===== src/rtl/pulse_width_decoder_if.sv =====
// Output word handshake between the pulse-width decoder and its consumer.
// The decoder drives data_out/valid_out through the master modport; the consumer returns ready_in.
interface pulse_width_decoder_if;
    logic [7:0] data_out;
    logic       valid_out;
    logic       ready_in;

    modport master (
        output data_out,
        output valid_out,
        input  ready_in
    );

    modport slave (
        input  data_out,
        input  valid_out,
        output ready_in
    );
endinterface


===== src/rtl/pulse_width_decoder.sv =====
// Decodes pulse-width-coded frames (long low sync, short/long high pulses) into 8-bit words.
// Define PULSE_WIDTH_DECODER_PARITY_EN to require a trailing even-parity pulse per word.
module pulse_width_decoder #(
    parameter int unsigned SHORT_MIN = 20,
    parameter int unsigned SHORT_MAX = 40,
    parameter int unsigned LONG_MIN  = 60,
    parameter int unsigned LONG_MAX  = 90,
    parameter int unsigned GAP_MAX   = 50,
    parameter int unsigned SYNC_LOW  = 200
) (
    input  logic                         clk_in,
    input  logic                         rst_in,
    input  logic                         signal_in,
    input  logic [31:0]                  tally_in,
    pulse_width_decoder_if.master        word_if,
    output logic                         error_out,
    output logic                         overflow_out,
    output logic                         busy_out
);

`ifdef PULSE_WIDTH_DECODER_PARITY_EN
    localparam int unsigned CntW    = 4;
    localparam int unsigned ShiftW  = 8;
    localparam int unsigned LastBit = 8;
`else
    localparam int unsigned CntW    = 3;
    localparam int unsigned ShiftW  = 7;
    localparam int unsigned LastBit = 7;
`endif

    localparam logic [31:0] TimeoutTally = 32'(SYNC_LOW - 1);

    typedef enum logic [0:0] {StIdle, StRx} state_e;

    state_e            state_q, state_d;
    logic              level_q;
    logic              armed_q, armed_d;
    logic [CntW-1:0]   bit_cnt_q, bit_cnt_d;
    logic [ShiftW-1:0] shift_q, shift_d;
    logic [7:0]        data_q, data_d;
    logic              valid_q, valid_d;
    logic              error_q, error_d;
    logic              overflow_q, overflow_d;

    logic        run_end;
    logic [31:0] run_len;
    logic        is_short;
    logic        is_long;
    logic        rx_bit;
    logic        word_done;
    logic [7:0]  word;

    assign run_end  = (signal_in != level_q);
    assign run_len  = tally_in + 32'd1;
    assign is_short = (run_len >= SHORT_MIN) && (run_len <= SHORT_MAX);
    assign is_long  = (run_len >= LONG_MIN) && (run_len <= LONG_MAX);
    assign rx_bit   = is_long;

    // Frame decoder: classifies each completed run and assembles words.
    always_comb begin
        state_d   = state_q;
        armed_d   = armed_q;
        bit_cnt_d = bit_cnt_q;
        shift_d   = shift_q;
        error_d   = 1'b0;
        word_done = 1'b0;
        word      = '0;

        if (run_end && !armed_q) begin
            // The first run after reset has an unknown start, so its length is meaningless.
            armed_d = 1'b1;
        end else if (run_end) begin
            case (state_q)
                StIdle: begin
                    if (!level_q && (run_len >= SYNC_LOW)) begin
                        state_d   = StRx;
                        bit_cnt_d = '0;
                        shift_d   = '0;
                    end
                end
                StRx: begin
                    if (level_q) begin
                        if (is_short || is_long) begin
`ifdef PULSE_WIDTH_DECODER_PARITY_EN
                            if (bit_cnt_q == CntW'(LastBit)) begin
                                bit_cnt_d = '0;
                                if ((^shift_q) == rx_bit) begin
                                    word_done = 1'b1;
                                    word      = shift_q;
                                end else begin
                                    error_d = 1'b1;
                                end
                            end else begin
                                shift_d   = {shift_q[ShiftW-2:0], rx_bit};
                                bit_cnt_d = bit_cnt_q + CntW'(1);
                            end
`else
                            shift_d = {shift_q[ShiftW-2:0], rx_bit};
                            if (bit_cnt_q == CntW'(LastBit)) begin
                                bit_cnt_d = '0;
                                word_done = 1'b1;
                                word      = {shift_q, rx_bit};
                            end else begin
                                bit_cnt_d = bit_cnt_q + CntW'(1);
                            end
`endif
                        end else begin
                            error_d = 1'b1;
                            state_d = StIdle;
                        end
                    end else if (run_len > GAP_MAX) begin
                        if (run_len < SYNC_LOW) begin
                            error_d = 1'b1;
                            state_d = StIdle;
                        end else begin
                            // Sync seen inside a frame: restart, flagging only a torn word.
                            error_d   = (bit_cnt_q != '0);
                            bit_cnt_d = '0;
                            shift_d   = '0;
                        end
                    end
                end
                default: state_d = StIdle;
            endcase
        end else if ((state_q == StRx) && (tally_in >= TimeoutTally)) begin
            // A long low with no bits pending is a sync in progress, not a fault.
            if (level_q || (bit_cnt_q != '0)) begin
                error_d = 1'b1;
                state_d = StIdle;
            end
        end
    end

    // One-entry output register; a word completing while the entry is stalled is dropped.
    always_comb begin
        data_d     = data_q;
        valid_d    = valid_q;
        overflow_d = 1'b0;

        if (word_done) begin
            if (valid_q && !word_if.ready_in) begin
                overflow_d = 1'b1;
            end else begin
                data_d  = word;
                valid_d = 1'b1;
            end
        end else if (valid_q && word_if.ready_in) begin
            valid_d = 1'b0;
        end
    end

    always_ff @(posedge clk_in or posedge rst_in) begin
        if (rst_in) begin
            state_q    <= StIdle;
            level_q    <= 1'b0;
            armed_q    <= 1'b0;
            bit_cnt_q  <= '0;
            shift_q    <= '0;
            data_q     <= '0;
            valid_q    <= 1'b0;
            error_q    <= 1'b0;
            overflow_q <= 1'b0;
        end else begin
            state_q    <= state_d;
            level_q    <= signal_in;
            armed_q    <= armed_d;
            bit_cnt_q  <= bit_cnt_d;
            shift_q    <= shift_d;
            data_q     <= data_d;
            valid_q    <= valid_d;
            error_q    <= error_d;
            overflow_q <= overflow_d;
        end
    end

    assign word_if.data_out  = data_q;
    assign word_if.valid_out = valid_q;
    assign error_out         = error_q;
    assign overflow_out      = overflow_q;
    assign busy_out          = (state_q == StRx);

endmodule


===== src/flat_wrapper.sv =====
// flat-port wrapper written by rule: the top's interface ports become plain ports
module pulse_width_decoder_flat 
#(
    parameter int unsigned SHORT_MIN = 20,
    parameter int unsigned SHORT_MAX = 40,
    parameter int unsigned LONG_MIN  = 60,
    parameter int unsigned LONG_MAX  = 90,
    parameter int unsigned GAP_MAX   = 50,
    parameter int unsigned SYNC_LOW  = 200
)
  (clk_in, rst_in, signal_in, tally_in, error_out, overflow_out, busy_out, word_if_data_out, word_if_valid_out, word_if_ready_in);
  pulse_width_decoder_if word_if_i ();
  input  logic clk_in;
  input  logic rst_in;
  input  logic signal_in;
  input  logic [31:0] tally_in;
  output logic error_out;
  output logic overflow_out;
  output logic busy_out;
  output wire logic [$bits(word_if_i.data_out)-1:0] word_if_data_out;
  output wire logic [$bits(word_if_i.valid_out)-1:0] word_if_valid_out;
  input wire logic [$bits(word_if_i.ready_in)-1:0] word_if_ready_in;
  assign word_if_data_out = word_if_i.data_out;
  assign word_if_valid_out = word_if_i.valid_out;
  assign word_if_i.ready_in = word_if_ready_in;
  pulse_width_decoder #(.SHORT_MIN(SHORT_MIN), .SHORT_MAX(SHORT_MAX), .LONG_MIN(LONG_MIN), .LONG_MAX(LONG_MAX), .GAP_MAX(GAP_MAX), .SYNC_LOW(SYNC_LOW)) u_core (.clk_in(clk_in), .rst_in(rst_in), .signal_in(signal_in), .tally_in(tally_in), .word_if(word_if_i), .error_out(error_out), .overflow_out(overflow_out), .busy_out(busy_out));
endmodule

===== config.mk =====
export PLATFORM = asap7
export DESIGN_NAME = pulse_width_decoder_flat
export DESIGN_NICKNAME = d
export VERILOG_FILES = /design/src/rtl/pulse_width_decoder_if.sv /design/src/rtl/pulse_width_decoder.sv /design/src/flat_wrapper.sv
export SDC_FILE = /design/constraint.sdc
export NUM_CORES = 1
export LEC_CHECK = 0
export BUFFER_PORTS_ARGS = -buffer_cell BUFx2_ASAP7_75t_R
export CELL_PAD_IN_SITES_DETAIL_PLACEMENT = 1
export CELL_PAD_IN_SITES_GLOBAL_PLACEMENT = 1
export CORE_ASPECT_RATIO = 0.7
export CORE_MARGIN = 1.2
export CORE_UTILIZATION = 40
export CORNER = WC
export CTS_CLUSTER_SIZE = 40
export DETAILED_ROUTE_END_ITERATION = 12
export GPL_TIMING_DRIVEN = 1
export PLACE_DENSITY_LB_ADDON = 0.3
export SKIP_CTS_REPAIR_TIMING = 1
export SLEW_MARGIN = 10
export SYNTH_ARGS = -nofsm -noshare
export SYNTH_HDL_FRONTEND = slang
export SYNTH_SLANG_ARGS = --single-unit

===== constraint.sdc =====
# times in ps, capacitances in fF
create_clock -name clk_in -period 857 [get_ports clk_in]
set_input_delay 85.7 -clock clk_in [delete_from_list [all_inputs] [get_ports clk_in]]
set_output_delay 85.7 -clock clk_in [all_outputs]
set_load 1 [all_outputs]

# ---- Yosys cells after proc, flatten, opt, wreduce, memory -nomap -nowiden
# Index checks and enable logic that the tools add are counted.
dict set report op_classes {
  n_lt_le_gt_ge 8
  bitwise 3
  n_eq_ne 7
  reduce_logical 20
  n_addsub 2
  muxes 48
}
# op n
set ops {}
lappend ops {{32-bit by 8-bit greater-or-equal comparator with 1-bit output, second input constant} 2}
lappend ops {{8-bit 2-to-1 mux} 6}
lappend ops {{7-bit 2-to-1 mux} 5}
lappend ops {{32-bit by 1-bit adder with 32-bit output, second input constant} 1}
lappend ops {{32-bit by 5-bit greater-or-equal comparator with 1-bit output, second input constant} 1}
lappend ops {{32-bit by 6-bit greater-or-equal comparator with 1-bit output, second input constant} 1}
lappend ops {{32-bit by 6-bit greater-than comparator with 1-bit output, second input constant} 1}
lappend ops {{32-bit by 6-bit <= comparator with 1-bit output, second input constant} 1}
lappend ops {{32-bit by 7-bit <= comparator with 1-bit output, second input constant} 1}
lappend ops {{32-bit by 8-bit < comparator with 1-bit output, second input constant} 1}
lappend ops {{1-bit 2-to-1 mux} 28}
lappend ops {{3-bit 2-to-1 mux} 6}
lappend ops {{7-bit case mux with 2 select lines} 1}
lappend ops {{3-bit != test, second input constant} 3}
lappend ops {{1-bit logical AND} 7}
lappend ops {{3-bit case mux with 2 select lines} 1}
lappend ops {{6-bit AND reduction} 1}
lappend ops {{2-bit nonzero test} 3}
lappend ops {{2-bit AND reduction} 2}
lappend ops {{3-bit by 1-bit adder with 3-bit output, second input constant} 1}
lappend ops {{3-bit equality test, second input constant} 1}
lappend ops {{1-bit zero test} 3}
lappend ops {{1-bit NOT} 3}
lappend ops {{3-bit AND reduction} 1}
lappend ops {{6 further kinds} 7}
dict set report word_totals {
  reg_bits 24
  wordCells 97
  in_bits 36
  output_inout_bits 12
}

# ---- Longest topological paths before layout
dict set report logic_depth {
  depth_word 11
  mapped_depth 13
  depth_no_buf 9
}

# ---- Worst setup path after synthesis
# OpenSTA, ideal clock, no wires.
dict set report synth_timing {
  kind {input to register}
  startpoint {input tally_in[3]}
  endpoint {register u_core.data_q[5] (netlist: u_core.word_if.data_out[5])}
  required_ps 823.0
  cell_stages 12
  path_slack_ps 159.1
  t_arrival_ps 663.9
  path_cell_list {BUFx6f -> AND5x2 -> AND3x1 -> AND4x1 -> XOR2x2 -> OR5x1 -> OR4x1 -> OR4x1 -> BUFx6f -> BUFx12f -> NAND2x1 -> OA21x2}
}
dict set report synth_between {
  elab_chain_cells 10
}
# item line
set synth_lines {}
lappend synth_lines {{start: declaration} flat_wrapper.sv:16} ;# input logic [31:0] tally_in;
lappend synth_lines {{32-bit by 1-bit adder with 32-bit output (*)} pulse_width_decoder.sv:54} ;# assign run_len = tally_in + 32'd1;
lappend synth_lines {{32-bit by 5-bit greater-or-equal comparator with 1-bit output (tied with other cells)} pulse_width_decoder.sv:55} ;# assign is_short = (run_len >= SHORT_MIN) && (run_len <= SHORT_MAX);
lappend synth_lines {{1-bit logical AND, on equally long branches} {pulse_width_decoder.sv:55, pulse_width_decoder.sv:56}}
lappend synth_lines {{1-bit logical OR (*)} pulse_width_decoder.sv:83} ;# if (is_short || is_long) begin
lappend synth_lines {{1-bit 2-to-1 mux} pulse_width_decoder.sv:83}
lappend synth_lines {{1-bit 2-to-1 mux} pulse_width_decoder.sv:82} ;# if (level_q) begin
lappend synth_lines {{1-bit 2-to-1 mux} pulse_width_decoder.sv:73} ;# case (state_q)
lappend synth_lines {{1-bit 2-to-1 mux} pulse_width_decoder.sv:72} ;# end else if (run_end) begin
lappend synth_lines {{1-bit 2-to-1 mux} pulse_width_decoder.sv:69} ;# if (run_end && !armed_q) begin
lappend synth_lines {{2-bit AND reduction (no source line)} --}
lappend synth_lines {{end signal: assignment} pulse_width_decoder.sv:169} ;# data_q <= data_d;
lappend synth_lines {{end: declaration} pulse_width_decoder.sv:40} ;# logic [7:0] data_q, data_d;
# Every way passes the cells marked *; elsewhere a longest branch is shown, timed or not.
# A chain may end at the register's enable or synchronous reset.

# ---- Worst setup path in the final report
dict set report layout_timing {
  startpoint {input tally_in[0]}
  endpoint {register u_core.data_q[5] (netlist: u_core.word_if.data_out[5])}
}
# Same word-level chain as after synthesis.

==> summary.md <==
| Metric | Value |
|---|---|
| Die X | `about 14 um` |
| # DRC | `0` |
| Initial core utilization | `41.05%` |
| CTS Root Cell | `BUFx4` |
| Drt total wl | `920 um` |
| Tot GR Track Use | `7.366%` |
| Vias per inst | `around 7.4` |
| Gate power share | `43.1%` |
| Port buffer count | `47` |
| Leakage | `approximately 450 nW` |
| I/O Pins | `48` |
| Startpoint Class | `input port` |
| Final ANT Viol Nets | `0` |
| Place WS | `between 60 and 70 ps` |
| Count of unique library cells instantiated by Yosys | `40` |
| Worst Skew | `approximately 5.1 ps` |
| Final nets | `roughly 420` |
| Overall power | `roughly 60 uW` |
| Post-DR wirelength/cell | `between 2 and 2.5 um` |
| Async set-reset flop share out of synthesis | `100.0%` |
| Int Pwr | `36.56 uW` |
| Crit path time final | `roughly 700 ps` |
| DR iter-0 viols | `100` |
| Synth-to-layout area growth | `11.96%` |
| Switch share | `approximately 40%` |
| Outcome | `complete, no violations` |
| Router iterations before antenna repair | `3` |
| Max FO, Critical Path | `15` |
| Fin worst setup slack | `149.8 ps` |
| Setup TNS | `0 ps` |
| Syn Area/Cell | `~0.12 um^2` |
| Clock Latency Late Sink | `just under 80 ps` |
| Mapped Cells | `roughly 320` |
| Period Utilization, post-route | `roughly 83%` |
| R2R depth | `7` |
| Vias in the first global route | `3025` |
| Floorplan row count | `30` |
| Critical path capture point type | `flip-flop` |
| Layout cell share with drive strength beyond 1 | `between 30% and 40%` |
| Core area | `between 90 and 100 um^2` |
| Worst-Margin Slew | `198.8 ps` |
| DIE HEIGHT | `10.68 um` |
| First-pass GRT wire length | `approximately 1500 um` |
| Flop pwr share | `35.5%` |
| Die area | `151.9 um^2` |
| Clock sink count | `24` |
| DR vias | `~3300` |
| Fin. max-slew vios | `0` |
| N_diodes | `0` |
| Pwr dens | `roughly 1400 mW/mm^2` |
| Largest net degree at the start of global routing | `25` |
| TritonCTS buffer count | `3` |
| Required @ worst endpoint | `slightly above 900 ps` |
| Maximum VDD drop | `~0.00058 V` |
| Ys flop type | `DFFASRHQNx1` |
| Clock transition at path regs | `between 30 and 40 ps` |
| Net Switching | `approximately 24 uW` |
| Gr ovfl total | `0` |
| Post-synthesis register bit count | `24` |
| Max H-tree Level | `1` |
| Clock power frac | `between 20% and 30%` |
| Post-Syn Area | `39.15 um^2` |
| WP data arrival | `757 ps` |
| RSZ-0062 raised after global routing | `false` |
| Synth warnings | `1` |
| Seq/Total Area, Yosys | `about 23%` |
| Worst rel slew slack | `~38%` |
| Max Freq | `between 1 and 1.5 GHz` |
| Max_cap viols | `0` |
| Count of final hold-check violations | `0` |
| Worst Path Class, Setup | `input port to flip-flop` |
| CTS tree | `built` |
| Routability-driven placement congestion ratio | `between 0.6 and 0.7` |
| Hold Path Cell Cnt | `1` |
| Min-Delay Path Class | `input port to flip-flop` |
| Setup violations, final | `0` |
| Final HPWL DP | `~760 um` |
| CTS Buffer Depth | `2` |
==> registers in the layout, indices dropped and copies added (netlist names) <==
| signal | cells |
|---|---|
| u_core.error_out | 1 |
| u_core.overflow_out | 1 |
| u_core.bit_cnt_q | 3 |
| u_core.level_q | 1 |
| u_core.armed_q | 1 |
| u_core.busy_out | 1 |
| u_core.word_if.data_out | 8 |
| u_core.word_if.valid_out | 1 |
| u_core.shift_q | 7 |
==> power by group through the flow <==
stage	Clock (mW)	Combinational [mW]	Sequential, mW
2_1_floorplan	0	0.0219	0.0211
3_3_place_gp	0	0.0260	0.0223
3_5_place_dp	0	0.0263	0.0223
4_1_cts	0.0133	0.0263	0.0217
5_1_grt	0.0139	0.0279	0.0219
6_report	0.0131	0.0264	0.0217
==> cells by family after synthesis <==
| kind of cell | Yosys count | synth area share, % |
|---|---|---|
| compound gates | 48 | 14.04 |
| xor+xnor | 23 | 9.460 |
| buf+inv | 55 | 9.125 |
| flops | 24 | 23.24 |
| other cells | 1 | 0.1117 |
| simple gates | 171 | 44.02 |
==> area by class of cell <==
cell class / instances / area, um^2
Clock buffer: 3 / 0.3062
Timing Repair Buffer: 48 / 3.499
Inverter: 37 / 1.618
Multi-Input combinational cell: 242 / 26.43
Tap cell: 60 / 1.750
Tie cell: 24 / 1.050
Clock inverter: 1 / 0.07290
Fill cell: 671 / 51.53
Sequential cell: 24 / 9.098
==> critical path: stages <==
cell,delay (ps)
BUFx2,43
AND5x2,88
AND3x1,68
AND4x1,64
XOR2x2,45
OR5x1,77
OR4x1,71
OR4x1,131
NAND2x1,41
OA21x2,38
==> path summary, 6_finish.rpt <==
check | slack (ps) | end | startpoint
max in group asynchronous | 749 | u_core.bit_cnt_q[2] | rst_in
setup / recovery | 150 | u_core.word_if.data_out[5] | tally_in[0]
hold reg to reg | 81 | u_core.shift_q[6] | u_core.shift_q[6]
min in group asynchronous | 64 | u_core.level_q | rst_in
setup reg to reg | 305 | u_core.bit_cnt_q[1] | u_core.busy_out
hold / removal | 12 | u_core.level_q | signal_in
==> per-layer routing <==
| layer | GRT usage, % | share of wire (%) | vias up | wire length [um] |
|---|---|---|---|---|
| M1 | - | - | 1258 | - |
| M4 | 1.726 | 8.6 | 28 | 79 |
| M3 | 12.24 | 40 | 183 | 372 |
| M7 | 0 | 0 | - | 0 |
| M6 | 0 | 0 | 0 | 0 |
| M2 | 20.59 | 48 | 1786 | 437 |
| M5 | 1.438 | 3.3 | 0 | 30 |
==> metrics by stage <==
step	instance area [um^2]	util (%)	instances	hold WS [ps]
2_1_floorplan	40.15	-	345	66.84
3_3_place_gp	43.45	45.57	435	80.65
3_5_place_dp	43.45	45.57	435	82.58
4_1_cts	43.83	45.96	439	10.36
5_1_grt	43.83	45.96	439	8.635
6_report	43.83	45.96	439	11.50
==> synth_stat cells (3+ instances only) <==
| library cell | instances | area (um^2) |
|---|---|---|
| AND3x1 | 22 | 1.925 |
| AND2x2 | 18 | 1.575 |
| XNOR2x2 | 14 | 2.245 |
| OR3x1 | 28 | 2.449 |
| INVx1 | 37 | 1.618 |
| OAI21x1 | 6 | 0.6998 |
| BUFx3 | 6 | 0.5249 |
| NOR3x1 | 5 | 0.8019 |
| AO21x1 | 9 | 0.7873 |
| OR5x1 | 5 | 0.5832 |
| OR2x2 | 5 | 0.4374 |
| OR4x1 | 11 | 1.123 |
| NAND2x1 | 19 | 1.662 |
| AOI211x1 | 3 | 0.5249 |
| XOR2x2 | 8 | 1.283 |
| OA21x2 | 17 | 1.735 |
| NOR2x1 | 8 | 0.6998 |
| AND4x1 | 30 | 3.062 |
| BUFx6f | 5 | 0.7290 |
| AOI21x1 | 4 | 0.4666 |
| DFFASRHQNx1 | 24 | 9.098 |
| NAND3x1 | 4 | 0.6415 |
| AND5x1 | 9 | 1.050 |
| BUFx2 | 6 | 0.4374 |
==> cell usage in the layout, fill, tap and decap left out, types with 2 or more instances in the layout <==
cell / count
AO21x1: 9
OA21x2: 17
OR4x1: 11
XOR2x2: 8
OAI21x1: 6
NOR2x1: 8
NAND2x1: 19
AND4x2: 2
INVx1: 37
OR3x1: 28
DFFASRHQNx1: 24
AND5x1: 9
XNOR2x2: 14
AO32x1: 2
AND2x2: 18
OR5x1: 5
BUFx4: 3
NAND3x1: 4
BUFx2: 48
AOI21x1: 4
AND3x1: 22
OR2x2: 5
AND4x1: 30
NOR3x1: 5
AND5x2: 2
TIEHIx1: 24
AOI211x1: 3
(Power assumes the default switching activity.)
